$ cat config.mk
export PLATFORM = ihp-sg13g2
export DESIGN_NAME = mem_stage_flat
export DESIGN_NICKNAME = d
export VERILOG_FILES = /design/src/rtl/core_pkg.sv /design/src/rtl/mem_stage_if.sv /design/src/rtl/mem_align.sv /design/src/rtl/mem_stage.sv /design/src/flat_wrapper.sv
export SDC_FILE = /design/constraint.sdc
export NUM_CORES = 1
export LEC_CHECK = 0
export BUFFER_PORTS_ARGS = -buffer_cell sg13g2_buf_4
export CORE_ASPECT_RATIO = 0.9
export CORE_MARGIN = 25
export CORE_UTILIZATION = 45
export DETAILED_ROUTE_END_ITERATION = 6
export GPL_TIMING_DRIVEN = 0
export PLACE_DENSITY = 0.7
export SYNTH_ARGS = -nofsm -noshare
export SYNTH_HDL_FRONTEND = slang
export SYNTH_SLANG_ARGS = --single-unit
$ cat constraint.sdc
create_clock -name clk -period 2.59 [get_ports clk]
set_input_delay 0.518 -clock clk [delete_from_list [all_inputs] [get_ports clk]]
set_output_delay 0.518 -clock clk [all_outputs]
set_load 0.02 [all_outputs]
$ cat src/rtl/core_pkg.sv
// Shared core definitions: writeback selects, funct3 codes
// and the memory-stage FSM encoding.
package core_pkg;

  localparam logic [3:0] WB_ALU = 4'd0;
  localparam logic [3:0] WB_MEM = 4'd1;
  localparam logic [3:0] WB_PC  = 4'd2;
  localparam logic [3:0] WB_CSR = 4'd3;

  localparam logic [2:0] F3_B  = 3'b000;
  localparam logic [2:0] F3_H  = 3'b001;
  localparam logic [2:0] F3_W  = 3'b010;
  localparam logic [2:0] F3_BU = 3'b100;
  localparam logic [2:0] F3_HU = 3'b101;

  typedef enum logic [1:0] {
    IDLE    = 2'd0,
    RD_WAIT = 2'd1,
    WR_WAIT = 2'd2
  } mem_state_e;

endpackage

$ cat src/rtl/mem_stage_if.sv
// Data-memory port between the memory stage (master)
// and the data memory (slave).
interface mem_stage_if #(
  parameter int XLEN = 32
);

  logic [XLEN-1:0] memory_d_addr;
  logic            memory_d_ren;
  logic            memory_wen;
  logic [XLEN-1:0] memory_wmask;
  logic [XLEN-1:0] memory_wdata;
  logic [XLEN-1:0] memory_rdata;
  logic            memory_ready;

  modport master (
    output memory_d_addr,
    output memory_d_ren,
    output memory_wen,
    output memory_wmask,
    output memory_wdata,
    input  memory_rdata,
    input  memory_ready
  );

  modport slave (
    input  memory_d_addr,
    input  memory_d_ren,
    input  memory_wen,
    input  memory_wmask,
    input  memory_wdata,
    output memory_rdata,
    output memory_ready
  );

endinterface

$ cat src/rtl/mem_align.sv
// Combinational store lane/mask generation, load lane
// extraction/extension and access legality check.
module mem_align
  import core_pkg::*;
#(
  parameter int XLEN = 32
) (
  input  logic [2:0]      funct3_i,
  input  logic [1:0]      lane_i,
  input  logic            is_store_i,
  input  logic [XLEN-1:0] st_data_i,
  input  logic [XLEN-1:0] ld_word_i,
  output logic [XLEN-1:0] wmask_o,
  output logic [XLEN-1:0] wdata_o,
  output logic [XLEN-1:0] ld_data_o,
  output logic            misaligned_o
);

  logic [XLEN-1:0] shifted;

  assign shifted = ld_word_i >> {lane_i, 3'b000};

  always_comb begin
    wmask_o      = '0;
    wdata_o      = '0;
    ld_data_o    = '0;
    misaligned_o = 1'b1;
    case (funct3_i)
      F3_B: begin
        misaligned_o = 1'b0;
        wmask_o   = XLEN'(8'hFF) << {lane_i, 3'b000};
        wdata_o   = {(XLEN/8){st_data_i[7:0]}};
        ld_data_o = {{(XLEN-8){shifted[7]}}, shifted[7:0]};
      end
      F3_BU: begin
        // zero-extending forms exist only for loads
        misaligned_o = is_store_i;
        ld_data_o = {{(XLEN-8){1'b0}}, shifted[7:0]};
      end
      F3_H: begin
        misaligned_o = lane_i[0];
        wmask_o   = XLEN'(16'hFFFF) << {lane_i[1], 4'b0000};
        wdata_o   = {(XLEN/16){st_data_i[15:0]}};
        ld_data_o = {{(XLEN-16){shifted[15]}}, shifted[15:0]};
      end
      F3_HU: begin
        misaligned_o = is_store_i | lane_i[0];
        ld_data_o = {{(XLEN-16){1'b0}}, shifted[15:0]};
      end
      F3_W: begin
        misaligned_o = (lane_i != 2'b00);
        wmask_o   = '1;
        wdata_o   = st_data_i;
        ld_data_o = ld_word_i;
      end
      default: begin
        misaligned_o = 1'b1;
      end
    endcase
  end

endmodule

$ cat src/rtl/mem_stage.sv
// RV32I memory-access stage: issues loads/stores on the
// data port, stalls upstream, emits a writeback packet.
module mem_stage
  import core_pkg::*;
#(
  parameter int XLEN        = 32,
  parameter int MEM_TIMEOUT = 0
) (
  input  logic            clk,
  input  logic            reset,
  input  logic            in_valid,
  output logic            in_ready,
  input  logic [XLEN-1:0] in_alu_out,
  input  logic [XLEN-1:0] in_rs2_data,
  input  logic            in_mem_wen,
  input  logic [2:0]      in_funct3,
  input  logic [3:0]      in_wb_sel,
  input  logic [4:0]      in_wb_addr,
  input  logic            in_rf_wen,
  input  logic [XLEN-1:0] in_pc,
  mem_stage_if.master     dmem,
  output logic            out_valid,
  output logic [XLEN-1:0] out_wb_data,
  output logic [4:0]      out_wb_addr,
  output logic            out_rf_wen,
  output logic [XLEN-1:0] out_pc,
  output logic            out_err
);

  localparam int CW =
    (MEM_TIMEOUT > 1) ? $clog2(MEM_TIMEOUT) : 1;
  localparam logic [CW-1:0] TO_LAST =
    CW'((MEM_TIMEOUT > 0) ? MEM_TIMEOUT - 1 : 0);

  mem_state_e      state_q, state_d;
  logic [XLEN-1:0] addr_q, addr_d;
  logic [2:0]      f3_q, f3_d;
  logic [4:0]      wba_q, wba_d;
  logic            rfw_q, rfw_d;
  logic [XLEN-1:0] pc_q, pc_d;
  logic [CW-1:0]   cnt_q, cnt_d;

  logic            ov_q, ov_d;
  logic [XLEN-1:0] owd_q, owd_d;
  logic [4:0]      owa_q, owa_d;
  logic            orw_q, orw_d;
  logic [XLEN-1:0] opc_q, opc_d;
  logic            oerr_q, oerr_d;

  logic [XLEN-1:0] da_q, da_d;
  logic            ren_q, ren_d;
  logic            wen_q, wen_d;
  logic [XLEN-1:0] wm_q, wm_d;
  logic [XLEN-1:0] wd_q, wd_d;

  logic            idle, is_store, is_mem;
  logic            timeout, done_ok;
  logic [2:0]      al_f3;
  logic [1:0]      al_lane;
  logic [XLEN-1:0] al_wmask, al_wdata, al_ld;
  logic            al_mis;

  assign idle     = (state_q == IDLE);
  assign is_store = in_mem_wen;
  assign is_mem   = in_mem_wen | (in_wb_sel == WB_MEM);
  assign timeout  = (MEM_TIMEOUT > 0) && (cnt_q == TO_LAST);
  assign done_ok  = dmem.memory_ready;

  // IDLE decodes the incoming op; wait states decode the held one
  assign al_f3   = idle ? in_funct3 : f3_q;
  assign al_lane = idle ? in_alu_out[1:0] : addr_q[1:0];

  mem_align #(.XLEN(XLEN)) u_align (
    .funct3_i     (al_f3),
    .lane_i       (al_lane),
    .is_store_i   (is_store),
    .st_data_i    (in_rs2_data),
    .ld_word_i    (dmem.memory_rdata),
    .wmask_o      (al_wmask),
    .wdata_o      (al_wdata),
    .ld_data_o    (al_ld),
    .misaligned_o (al_mis)
  );

  always_comb begin
    state_d = state_q;
    addr_d  = addr_q;
    f3_d    = f3_q;
    wba_d   = wba_q;
    rfw_d   = rfw_q;
    pc_d    = pc_q;
    cnt_d   = cnt_q;
    ov_d    = 1'b0;
    owd_d   = owd_q;
    owa_d   = owa_q;
    orw_d   = orw_q;
    opc_d   = opc_q;
    oerr_d  = oerr_q;
    da_d    = da_q;
    ren_d   = ren_q;
    wen_d   = wen_q;
    wm_d    = wm_q;
    wd_d    = wd_q;
    unique case (state_q)
      IDLE: begin
        if (in_valid) begin
          addr_d = in_alu_out;
          f3_d   = in_funct3;
          wba_d  = in_wb_addr;
          rfw_d  = in_rf_wen;
          pc_d   = in_pc;
          cnt_d  = '0;
          if (is_mem && !al_mis) begin
            da_d = {in_alu_out[XLEN-1:2], 2'b00};
            if (is_store) begin
              wen_d   = 1'b1;
              wm_d    = al_wmask;
              wd_d    = al_wdata;
              state_d = WR_WAIT;
            end else begin
              ren_d   = 1'b1;
              state_d = RD_WAIT;
            end
          end else begin
            ov_d   = 1'b1;
            owd_d  = in_alu_out;
            owa_d  = in_wb_addr;
            opc_d  = in_pc;
            oerr_d = is_mem;
            orw_d  = in_rf_wen & ~is_mem;
          end
        end
      end
      RD_WAIT, WR_WAIT: begin
        // a ready response wins over a coincident timeout
        if (done_ok || timeout) begin
          ren_d   = 1'b0;
          wen_d   = 1'b0;
          wm_d    = '0;
          state_d = IDLE;
          ov_d    = 1'b1;
          owa_d   = wba_q;
          opc_d   = pc_q;
          oerr_d  = ~done_ok;
          orw_d   = done_ok & rfw_q &
                    (state_q == RD_WAIT);
          owd_d   = (done_ok && state_q == RD_WAIT) ?
                    al_ld : addr_q;
        end else begin
          cnt_d = cnt_q + CW'(1);
        end
      end
      default: begin
        state_d = IDLE;
      end
    endcase
  end

  always_ff @(posedge clk) begin
    if (reset) begin
      state_q <= IDLE;
      addr_q  <= '0;
      f3_q    <= '0;
      wba_q   <= '0;
      rfw_q   <= 1'b0;
      pc_q    <= '0;
      cnt_q   <= '0;
      ov_q    <= 1'b0;
      owd_q   <= '0;
      owa_q   <= '0;
      orw_q   <= 1'b0;
      opc_q   <= '0;
      oerr_q  <= 1'b0;
      da_q    <= '0;
      ren_q   <= 1'b0;
      wen_q   <= 1'b0;
      wm_q    <= '0;
      wd_q    <= '0;
    end else begin
      state_q <= state_d;
      addr_q  <= addr_d;
      f3_q    <= f3_d;
      wba_q   <= wba_d;
      rfw_q   <= rfw_d;
      pc_q    <= pc_d;
      cnt_q   <= cnt_d;
      ov_q    <= ov_d;
      owd_q   <= owd_d;
      owa_q   <= owa_d;
      orw_q   <= orw_d;
      opc_q   <= opc_d;
      oerr_q  <= oerr_d;
      da_q    <= da_d;
      ren_q   <= ren_d;
      wen_q   <= wen_d;
      wm_q    <= wm_d;
      wd_q    <= wd_d;
    end
  end

  assign in_ready           = idle;
  assign out_valid          = ov_q;
  assign out_wb_data        = owd_q;
  assign out_wb_addr        = owa_q;
  assign out_rf_wen         = orw_q;
  assign out_pc             = opc_q;
  assign out_err            = oerr_q;
  assign dmem.memory_d_addr = da_q;
  assign dmem.memory_d_ren  = ren_q;
  assign dmem.memory_wen    = wen_q;
  assign dmem.memory_wmask  = wm_q;
  assign dmem.memory_wdata  = wd_q;

endmodule

$ cat src/flat_wrapper.sv
// flat-port wrapper written by rule: the top's interface ports become plain ports
module mem_stage_flat import core_pkg::*;
#(
  parameter int XLEN        = 32,
  parameter int MEM_TIMEOUT = 0
)
  (clk, reset, in_valid, in_ready, in_alu_out, in_rs2_data, in_mem_wen, in_funct3, in_wb_sel, in_wb_addr, in_rf_wen, in_pc, out_valid, out_wb_data, out_wb_addr, out_rf_wen, out_pc, out_err, dmem_memory_d_addr, dmem_memory_d_ren, dmem_memory_wen, dmem_memory_wmask, dmem_memory_wdata, dmem_memory_rdata, dmem_memory_ready);
  mem_stage_if #(.XLEN(XLEN)) dmem_i ();
  input  logic clk;
  input  logic reset;
  input  logic in_valid;
  output logic in_ready;
  input  logic [XLEN-1:0] in_alu_out;
  input  logic [XLEN-1:0] in_rs2_data;
  input  logic in_mem_wen;
  input  logic [2:0] in_funct3;
  input  logic [3:0] in_wb_sel;
  input  logic [4:0] in_wb_addr;
  input  logic in_rf_wen;
  input  logic [XLEN-1:0] in_pc;
  output logic out_valid;
  output logic [XLEN-1:0] out_wb_data;
  output logic [4:0] out_wb_addr;
  output logic out_rf_wen;
  output logic [XLEN-1:0] out_pc;
  output logic out_err;
  output wire logic [$bits(dmem_i.memory_d_addr)-1:0] dmem_memory_d_addr;
  output wire logic [$bits(dmem_i.memory_d_ren)-1:0] dmem_memory_d_ren;
  output wire logic [$bits(dmem_i.memory_wen)-1:0] dmem_memory_wen;
  output wire logic [$bits(dmem_i.memory_wmask)-1:0] dmem_memory_wmask;
  output wire logic [$bits(dmem_i.memory_wdata)-1:0] dmem_memory_wdata;
  input wire logic [$bits(dmem_i.memory_rdata)-1:0] dmem_memory_rdata;
  input wire logic [$bits(dmem_i.memory_ready)-1:0] dmem_memory_ready;
  assign dmem_memory_d_addr = dmem_i.memory_d_addr;
  assign dmem_memory_d_ren = dmem_i.memory_d_ren;
  assign dmem_memory_wen = dmem_i.memory_wen;
  assign dmem_memory_wmask = dmem_i.memory_wmask;
  assign dmem_memory_wdata = dmem_i.memory_wdata;
  assign dmem_i.memory_rdata = dmem_memory_rdata;
  assign dmem_i.memory_ready = dmem_memory_ready;
  mem_stage #(.XLEN(XLEN), .MEM_TIMEOUT(MEM_TIMEOUT)) u_core (.clk(clk), .reset(reset), .in_valid(in_valid), .in_ready(in_ready), .in_alu_out(in_alu_out), .in_rs2_data(in_rs2_data), .in_mem_wen(in_mem_wen), .in_funct3(in_funct3), .in_wb_sel(in_wb_sel), .in_wb_addr(in_wb_addr), .in_rf_wen(in_rf_wen), .in_pc(in_pc), .dmem(dmem_i), .out_valid(out_valid), .out_wb_data(out_wb_data), .out_wb_addr(out_wb_addr), .out_rf_wen(out_rf_wen), .out_pc(out_pc), .out_err(out_err));
endmodule
# Yosys cells after proc, flatten, opt, wreduce, memory -nomap -nowiden
# Cells that the tools add are included.
# classes
eq_ne,13
shift,3
muxes,50
bitwise_logic,7
reduce_logical,15
# ops
op,count
two-way mux 32 bit,11
one-hot mux 32 bit (2 select lines),3
one-hot mux 32 bit (3 select lines),2
one-hot mux 32 bit (5 select lines),1
left shift 16 x 5 -> 32 bit (first input constant),1
left shift 8 x 5 -> 32 bit (first input constant),1
>> shifter 32 x 5 -> 16 bit,1
two-way mux 1 bit,16
two-way mux 5 bit,3
!= test 2 bit (second input constant),6
two-way mux 2 bit,5
one-hot mux 1 bit (2 select lines),5
one-hot mux 5 bit (2 select lines),1
AND reduction 5 bit,2
AND reduction 4 bit,2
equality test 3 bit (second input constant),2
AND reduction 3 bit,2
one-hot mux 1 bit (5 select lines),1
equality test 4 x 1 -> 1 bit (second input constant),1
one-hot mux 2 bit (2 select lines),1
nonzero test 2 bit,2
AND 1 bit,3
equality test 3 x 1 -> 1 bit (second input constant),1
equality test 3 x 2 -> 1 bit (second input constant),1
other kinds (11),14
# word_totals
regBits,243
input_bits,146
output_inout_bits,171
word_cells,105

# Longest topological paths before layout
# Gate-level depths: netlist (run 1).
# depth
depth_word,9
ltp_mapped,15
mapped_depth_nobuf,8

# Hierarchy
# From an unflattened synthesis (run 1), not the netlist that was laid out.
# unflattened
cells_unflattened,1614
area_unflattened_um2,24807.8
# modules_own_cells
mod,n_inst,cells_per_inst,area_each_um2,seq_area_each_um2
mem_stage,1,1355,22312.2,11904.3
mem_align,1,259,2495.6,0.0

# Worst setup path after synthesis (run 1)
# OpenSTA, ideal clock, no wires.
# synth_timing
path_type,input-to-reg
from,in in_funct3[2]
to,reg u_core.owd_q[31] (netlist: u_core.out_wb_data[31])
setup_ns,0.127
arrival_ns,1.592
t_required_ns,2.463
setup_slack_ns,0.871
stages,10
path_buffers,3
path_cell_list,nor4_1 a21o_1 a22oi_1 o21ai_1 buf_4 a21o_2 buf_8 buf_16 mux2_1 o21ai_1
# synth_between
elab_chain_cells,7
elab_cells_between_ends,15
classes_between,5 x eq/ne; 6 x mux; 4 x reduce/logical
# synth_lines
element,line_no,text
"start, declared",flat_wrapper.sv:16,input logic [2:0] in_funct3;
two-way mux 3 bit *,mem_stage.sv:70,assign al_f3 = idle ? in_funct3 : f3_q;
equality test 3 x 2 -> 1 bit (tied with other cells),mem_align.sv:28,case (funct3_i)
one-hot mux 1 bit (5 select lines),mem_align.sv:28,
logical NOT 1 bit,mem_stage.sv:113,if (is_mem && !al_mis) begin
logical AND 1 bit,mem_stage.sv:113,
!= test 2 bit (no line),--,
AND reduction 4 bit (no line),--,
"end signal, assigned",mem_stage.sv:188,owd_q <= owd_d;
"end, declared",mem_stage.sv:44,"logic [XLEN-1:0] owd_q, owd_d;"
# Every way passes the cells marked *; elsewhere a longest branch is shown, timed or not. The select of a mux whose other input is x is not followed.
# A chain may end at the register's enable or synchronous reset.

# Worst setup path in the final report (run 1)
# layout_timing
from,reg u_core.state_q[1]
to,reg u_core.opc_q[21] (netlist: u_core.out_pc[21])
# layout_between
elab_chain_cells,8
elab_cells_between_ends,22
classes_between,9 x eq/ne; 4 x mux; 1 x bitwise; 8 x reduce/logical
# layout_lines
element,line_no,text
"start, declared",mem_stage.sv:35,"mem_state_e state_q, state_d;"
"start signal, assigned",mem_stage.sv:180,state_q <= state_d;
logical NOT 2 bit,"mem_stage.sv:63, mem_stage.sv:104",
two-way mux 3 bit / two-way mux 2 bit (equally long branches),"mem_stage.sv:70, mem_stage.sv:71",
equality test 3 x 2 -> 1 bit (tied with other cells),mem_align.sv:28,
one-hot mux 1 bit (5 select lines),mem_align.sv:28,
logical NOT 1 bit,mem_stage.sv:113,
logical AND 1 bit,mem_stage.sv:113,
!= test 2 bit (no line),--,
AND reduction 4 bit (no line),--,
"end signal, assigned",mem_stage.sv:191,opc_q <= opc_d;
"end, declared",mem_stage.sv:47,"logic [XLEN-1:0] opc_q, opc_d;"
# Several ways; a longest one is shown, not always the timed one.

==> summary.md, run 1 <==
* finished clean — status
* 0.8394 — relative slew slack
* buf_8 — clock root buffer master
* 0 — Congestion Overflow GR
* 0 — Ant. Diodes
* 30,830 microns — Metal2 wire length
* 0.04683 sq mm — placeable core region
* 11.98k — vias in the first global route
* dfrbpq_1, nand2_1, a21oi_1, a221oi_1, buf_1 — cells taking the most area after synthesis
* 0.4914 — Synth top area share
* 0.009094 V — peak supply drop
* 0.1179 — global-route usage over all layers
* register — type of element launching the critical path
* 30 ps — CTS clk-pin slew, worst paths
* 295.2 ps — worst hold margin
* 2,136 — final-stage net count
* 1,956 — placed instance count
* 2817 microns — Metal4 wire len
* 0 — Post-DRT Antenna Nets
* 54 — row cnt
* 1,320 — post-synthesis cell count
* 0.02144 sq mm — cell area after synthesis
* 0.5822 — final weighted congestion in routability-driven placement
* 55,810 microns — HPWL after detailed placement
* 402.6 ps — transition time at the pin with the least slew margin
* 0 — antenna violations before repair
* 38.59% — signed area change from the synthesized netlist to the final layout
* 32,790 microns — routed wire length on Metal3
* 317 — boundary pin count
* 0.4914 — portion of the post-synthesis area used by sequential elements
* 0 — max-fanout violation count
* 419.2 MHz — fmax
* 293.2 mW/mm^2 — P per Cell Area
* 33.42 microns — routed length per placed instance
* 2386 ps — final critical-path required period
* 257.1 microns — die height
* 3 — CTS max path bufs
* dfrbpq_1 — dominant synthesized flop cell
* 10.43 ps — final worst clock skew
* 0.4577 — initial core utilization
* 11.58k — via count
* 2 — H-Tree Level Count
* dfrbpq_1 — largest area contributor in the synthesized netlist
* 0.6343 — Final Core Density
* 0.2256 — fraction of final layout cells sized beyond drive strength 1
* 0 — tap cells
* 215 — clock sink total
* 0 — number of endpoints with negative hold slack in the final report
* 215 — Seq cells post-synth
* 5.817 — Via density
* reg -> reg — kind of critical path
* 280.1 microns — die width
* 9 — pin count of the biggest net entering global routing
* 66,500 microns — total wirelength of the detailed-routed design
* 1 — count of yosys warnings during synthesis
* register — CP Capture Type
* 0.9211 — share of the clock period used by the worst path after layout
* 32 — number of buffers inserted during clock tree synthesis
* done — TritonCTS clock tree
* buf_4 — commonest non-fill, non-tap cell in the layout
* Metal5 — max layer used
* 2560 ps — worst path arrival time
* 310 ps — clock insertion delay at the later pin of the skew report
* 0 — post-route DRC violation count
* 1286 nW — Leak
* 94,560 microns — wire length of the first global-routing pass
* 807 — Starting DRT DRC Count
* 311 — quantity of I/O buffers inserted on ports
* 0.07199 sq mm — area enclosed by the die boundary
* 5 — first-pass detailed-route iteration total
* 8.710 mW — Pwr Total
* 0 — maximum capacitance violations
* 8 — largest fanout of any net on the critical path
* 1,990 — number of non-filler instances in the completed layout
* 0 — total count of max-transition violations in the final report
* no — setup repair after global routing missed its margin
* 0 — final number of setup-violating endpoints
* 204.4 ps — post-route setup slack
* 35 — distinct cell type count of the synthesized netlist
* buf_4, nand2_1, dfrbpq_1, tiehi, buf_1 — leading cell types in the layout, fill and taps excluded
* 0 — Post-CTS Setup Repair Bufs
* reg -> reg — class of the tightest hold or removal check
* 2770 ps — worst endpoint required time
* 16.24 sq um — post-synthesis area per instance
* -136.7 ps — worst-case setup slack after placement
-- routing by layer --
| metal | vias to the layer above | GRT usage |
|---|---|---|
| Metal5 | - | 0 |
| Metal2 | 5367 | 0.2594 |
| Metal3 | 348 | 0.2082 |
| Metal1 | 5848 | - |
| Metal4 | 12 | 0.009262 |
-- final timing paths --
| kind | from | cells after the start | end | slack, ps |
|---|---|---|---|---|
| worst min register to register | u_core.dmem.memory_d_ren$_SDFFE_PP0P_ | 2 | u_core.dmem.memory_d_ren$_SDFFE_PP0P_ | 300 |
| worst min-delay path | u_core.dmem.memory_d_ren$_SDFFE_PP0P_ | 2 | u_core.dmem.memory_d_ren$_SDFFE_PP0P_ | 300 |
| worst max-delay path | u_core.state_q[1]$_SDFFE_PP0P_ | 18 | u_core.out_pc[21]$_SDFFE_PP0P_ | 200 |
| worst max register to register | u_core.state_q[1]$_SDFFE_PP0P_ | 18 | u_core.out_pc[21]$_SDFFE_PP0P_ | 200 |
-- power breakdown --
part	total (mW)	internal (mW)	switching [mW]
clock network	2.69	1.70	0.988
logic	1.20	0.538	0.658
registers	4.82	4.75	0.0755
total	8.71	6.99	1.72
-- area by class of cell --
class | count | area [sq um]
plain buffers | 155 | 1755
clock buffers | 33 | 1388
clock inverters | 1 | 5.443
fillers | 2401 | 17130
inverters | 12 | 78.02
multi-input cells | 936 | 9056
flip-flops and latches | 215 | 10530
tie cells | 217 | 1575
repair buffers | 421 | 5318
-- logic make-up after synthesis --
group,count (synthesis),share of synthesized area
AND/OR/NAND/NOR,547,0.2158
AO/OA/AOI/OAI,347,0.1699
flip-flops,215,0.4914
buffers and inverters,167,0.08550
multiplexers,42,0.03674
other,2,0.0006772
-- cells in the mapped netlist, drive strengths merged, types with 33 or more instances --
cell type,n
a22oi,35
nand2,276
buf,155
nor3,61
a21o,33
mux2,41
and2,47
o21ai,53
a21oi,170
a221oi,56
nor2,70
dfrbpq,215
-- sequential cells by signal, summed over array words and instances (netlist names), 2 cells and up --
register / count
u_core.dmem.memory_wdata: 32
u_core.f3_q: 3
u_core.wba_q: 5
u_core.out_wb_data: 32
u_core.addr_q: 32
u_core.pc_q: 32
u_core.state_q: 2
u_core.out_pc: 32
u_core.dmem.memory_d_addr: 30
u_core.dmem.memory_wmask: 4
u_core.out_wb_addr: 5
-- through the flow --
| step | setup TNS [ps] | instance area, sq um |
|---|---|---|
| 3_3_place_gp | 0 | 27510 |
| 6_report | 0 | 29710 |
| 2_1_floorplan | 0 | 23000 |
| 3_5_place_dp | -1951 | 28310 |
| 5_1_grt | 0 | 29710 |
| 4_1_cts | 0 | 29700 |
-- repair_timing --
item | 4_1_cts | 5_1_grt
pin swaps | 0 | 0
endpoints found under the setup margin | 16 | 12
hold buffers | 0 | 0
gates resized for setup | 1 | 2
-- critical path, stage by stage, from the launching register on --
cell and delay (ps):
dfrbpq_1 180, buf_8 90, or2_1 120, buf_8 90, inv_8 40, mux2_2 110, buf_8 70, buf_1 220
a22oi_1 150, o21ai_1 120, buf_4 140, a21o_2 110, buf_8 100, buf_16 80, buf_2 200, buf_16 130
buf_2 160, nor2_2 70, nor3_2 80
Power figures use the tool's default switching activity.
==> inputs of run 2 (changes only) <==
--- a/config.mk
+++ b/config.mk
@@ -11,7 +11,7 @@
 export CORE_UTILIZATION = 45
 export DETAILED_ROUTE_END_ITERATION = 6
 export GPL_TIMING_DRIVEN = 0
-export PLACE_DENSITY = 0.7
+export PLACE_DENSITY = 0.77
 export SYNTH_ARGS = -nofsm -noshare
 export SYNTH_HDL_FRONTEND = slang
 export SYNTH_SLANG_ARGS = --single-unit
==> summary.md, run 2 (synthesis results as in run 1) <==
* finished clean — status
* 0 ps — total negative setup slack
* 1 — Post-CTS Resized
* 2383 ps — final critical-path required period
* 280.1 microns — die width
* 31,740 microns — routed wire length on Metal3
* 2 — worst hold path stage count
* 32 — number of buffers inserted during clock tree synthesis
* 30 ps — CTS clk-pin slew, worst paths
* 0 — post-route DRC violation count
* 0.01097 V — peak supply drop
* 0.04683 sq mm — placeable core region
* 300 ps — clock insertion delay at the later pin of the skew report
* 0 — Congestion Overflow GR
* register — type of element launching the critical path
* 56,400 microns — HPWL after detailed placement
* 0 — quantity of hold-fixing buffers added after cts
* 2560 ps — worst path arrival time
* 0.02971 sq mm — final design instance area without fill
* 0 — Post-CTS Setup Repair Bufs
* 38.59% — signed area change from the synthesized netlist to the final layout
* reg -> reg — class of the tightest hold or removal check
* buf_8, or2_1, buf_8, inv_8, mux2_2, buf_8, buf_1, nor4_1, nor3_1, buf_4, buf_1, a21o_1, buf_8, buf_4, buf_1, a21oi_1, o21ai_1 — CP cell instances
* 317 — boundary pin count
* 9 — pin count of the biggest net entering global routing
* 801 — Starting DRT DRC Count
* 2760 ps — worst endpoint required time
* buf_4, nand2_1, dfrbpq_1, tiehi, buf_1 — leading cell types in the layout, fill and taps excluded
* 0.8477 — relative slew slack
* 11.67k — via count
* 215 — clock sink total
* 2,431 — fill cell total of the finished layout
* 0.01053 sq mm — register cell area after layout
* 382.0 ps — transition time at the pin with the least slew margin
* register — CP Capture Type
* 5 — first-pass detailed-route iteration total
* 0 — max-fanout violation count
* 0.4577 — initial core utilization
* 8 — largest fanout of any net on the critical path
* 0 — tap cells
* buf_8 — Critical Path Most Common Cell
* 54 — row cnt
* no — setup repair after global routing missed its margin
* 0.2256 — fraction of final layout cells sized beyond drive strength 1
* buf_8 — clock root buffer master
* 3 — CTS max path bufs
* reg -> reg — kind of critical path
* 0 — final number of setup-violating endpoints
* 5.865 — Via density
* 94,900 microns — wire length of the first global-routing pass
* 31,750 microns — Metal2 wire length
* u_core.state_q[1]$_SDFFE_PP0P_ — beginning of the critical path
* 200 ps — Slowest Stage Delay on Critical Path
* 2,136 — final-stage net count
* 419.6 MHz — fmax
* 2870 microns — Metal4 wire len
* 11.99k — vias in the first global route
* 0.02831 sq mm — post-placement cell area
* done — TritonCTS clock tree
* 0.9201 — share of the clock period used by the worst path after layout
* nor4_1 — crit path max-delay cell type
* 0 — maximum capacitance violations
* u_core.state_q[1]$_SDFFE_PP0P_ — startpoint of the most critical register-to-register path
* 0 — Ant. Diodes
* 17 — worst r2r path cells
* 292.6 mW/mm^2 — P per Cell Area
* 2 — H-Tree Level Count
* 311 — quantity of I/O buffers inserted on ports
* u_core.out_wb_data[30]$_SDFFE_PP0P_ — end of the worst register-to-register path
* 33.43 microns — routed length per placed instance
* 0.1177 — global-route usage over all layers
* 0.5840 — final weighted congestion in routability-driven placement
* 0 — total count of max-transition violations in the final report
* u_core.dmem.memory_d_ren$_SDFFE_PP0P_ — launch instance of the worst min-delay path
* 0 — antenna violations before repair
* 1277 nW — Leak
* 210 ps — slack of the worst reg-to-reg path
* 0.009056 sq mm — area of the multi-input gates
* 66,530 microns — total wirelength of the detailed-routed design
* 0.07199 sq mm — area enclosed by the die boundary
* 257.1 microns — die height
* 8.003 ps — final worst clock skew
* buf_4 — commonest non-fill, non-tap cell in the layout
* 0 — number of endpoints with negative hold slack in the final report
* u_core.dmem.memory_d_ren$_SDFFE_PP0P_ — endpoint of the worst hold path
* 0 — Post-DRT Antenna Nets
==> run 2: worst max-delay path by stage <==
stage / end / slack, ps
after global routing: u_core.out_wb_data[30]$_SDFFE_PP0P_ / 80
final: u_core.out_wb_data[30]$_SDFFE_PP0P_ / 210
after global placement: u_core.out_wb_data[7]$_SDFFE_PP0P_ / 540
after detailed placement: u_core.out_pc[18]$_SDFFE_PP0P_ / -120
after CTS: u_core.out_pc[26]$_SDFFE_PP0P_ / 130
after floorplan: u_core.out_wb_data[31]$_SDFFE_PP0P_ / 870
==> run 2: through the flow <==
| stage | cells | hold slack, ps | setup slack (ps) | utilization | power (mW) |
|---|---|---|---|---|---|
| 6_report | 1990 | 294.9 | 207.1 | 0.6343 | 8.691 |
| 5_1_grt | 1990 | 309.1 | 81.84 | 0.6343 | 8.920 |
| 4_1_cts | 1990 | 293.0 | 126.2 | 0.6342 | 8.692 |
| 3_5_place_dp | 1956 | 282.7 | -116.9 | 0.6044 | 6.038 |
| 3_3_place_gp | 1846 | 275.9 | 541.6 | 0.5874 | 5.958 |
| 2_1_floorplan | 1535 | 276.6 | 870.6 | - | 5.453 |
==> run 2: per-layer routing <==
metal | GRT usage | vias up | part of all wire
Metal3 | 0.2022 | 409 | 0.48
Metal1 | - | 5849 | -
Metal2 | 0.2695 | 5404 | 0.48
Metal4 | 0.004362 | 9 | 0.043
Metal5 | 0.001059 | - | 0.0025
==> run 2: worst max-delay path: cells and delay by family, from the launching register on <==
family / cells / cell delay (ps)
buffers and inverters: 10 / 1070
AOI/OAI and AO/OA: 3 / 440
and+or+nand+nor: 3 / 410
DFF: 1 / 180
muxes: 1 / 180
==> run 2: layout make-up <==
cell class              instances  share of cell area
flip-flops and latches        215              0.3545
multi-input cells             936              0.3048
repair buffers                421              0.1790
plain buffers                 155             0.05906
tie cells                     217             0.05301
clock buffers                  33             0.04672
inverters                      12            0.002626
clock inverters                 1           0.0001832
==> run 2: power by group <==
group	switching, mW	internal, mW
combinational	0.660	0.538
sequential	0.0759	4.75
clock	0.966	1.70
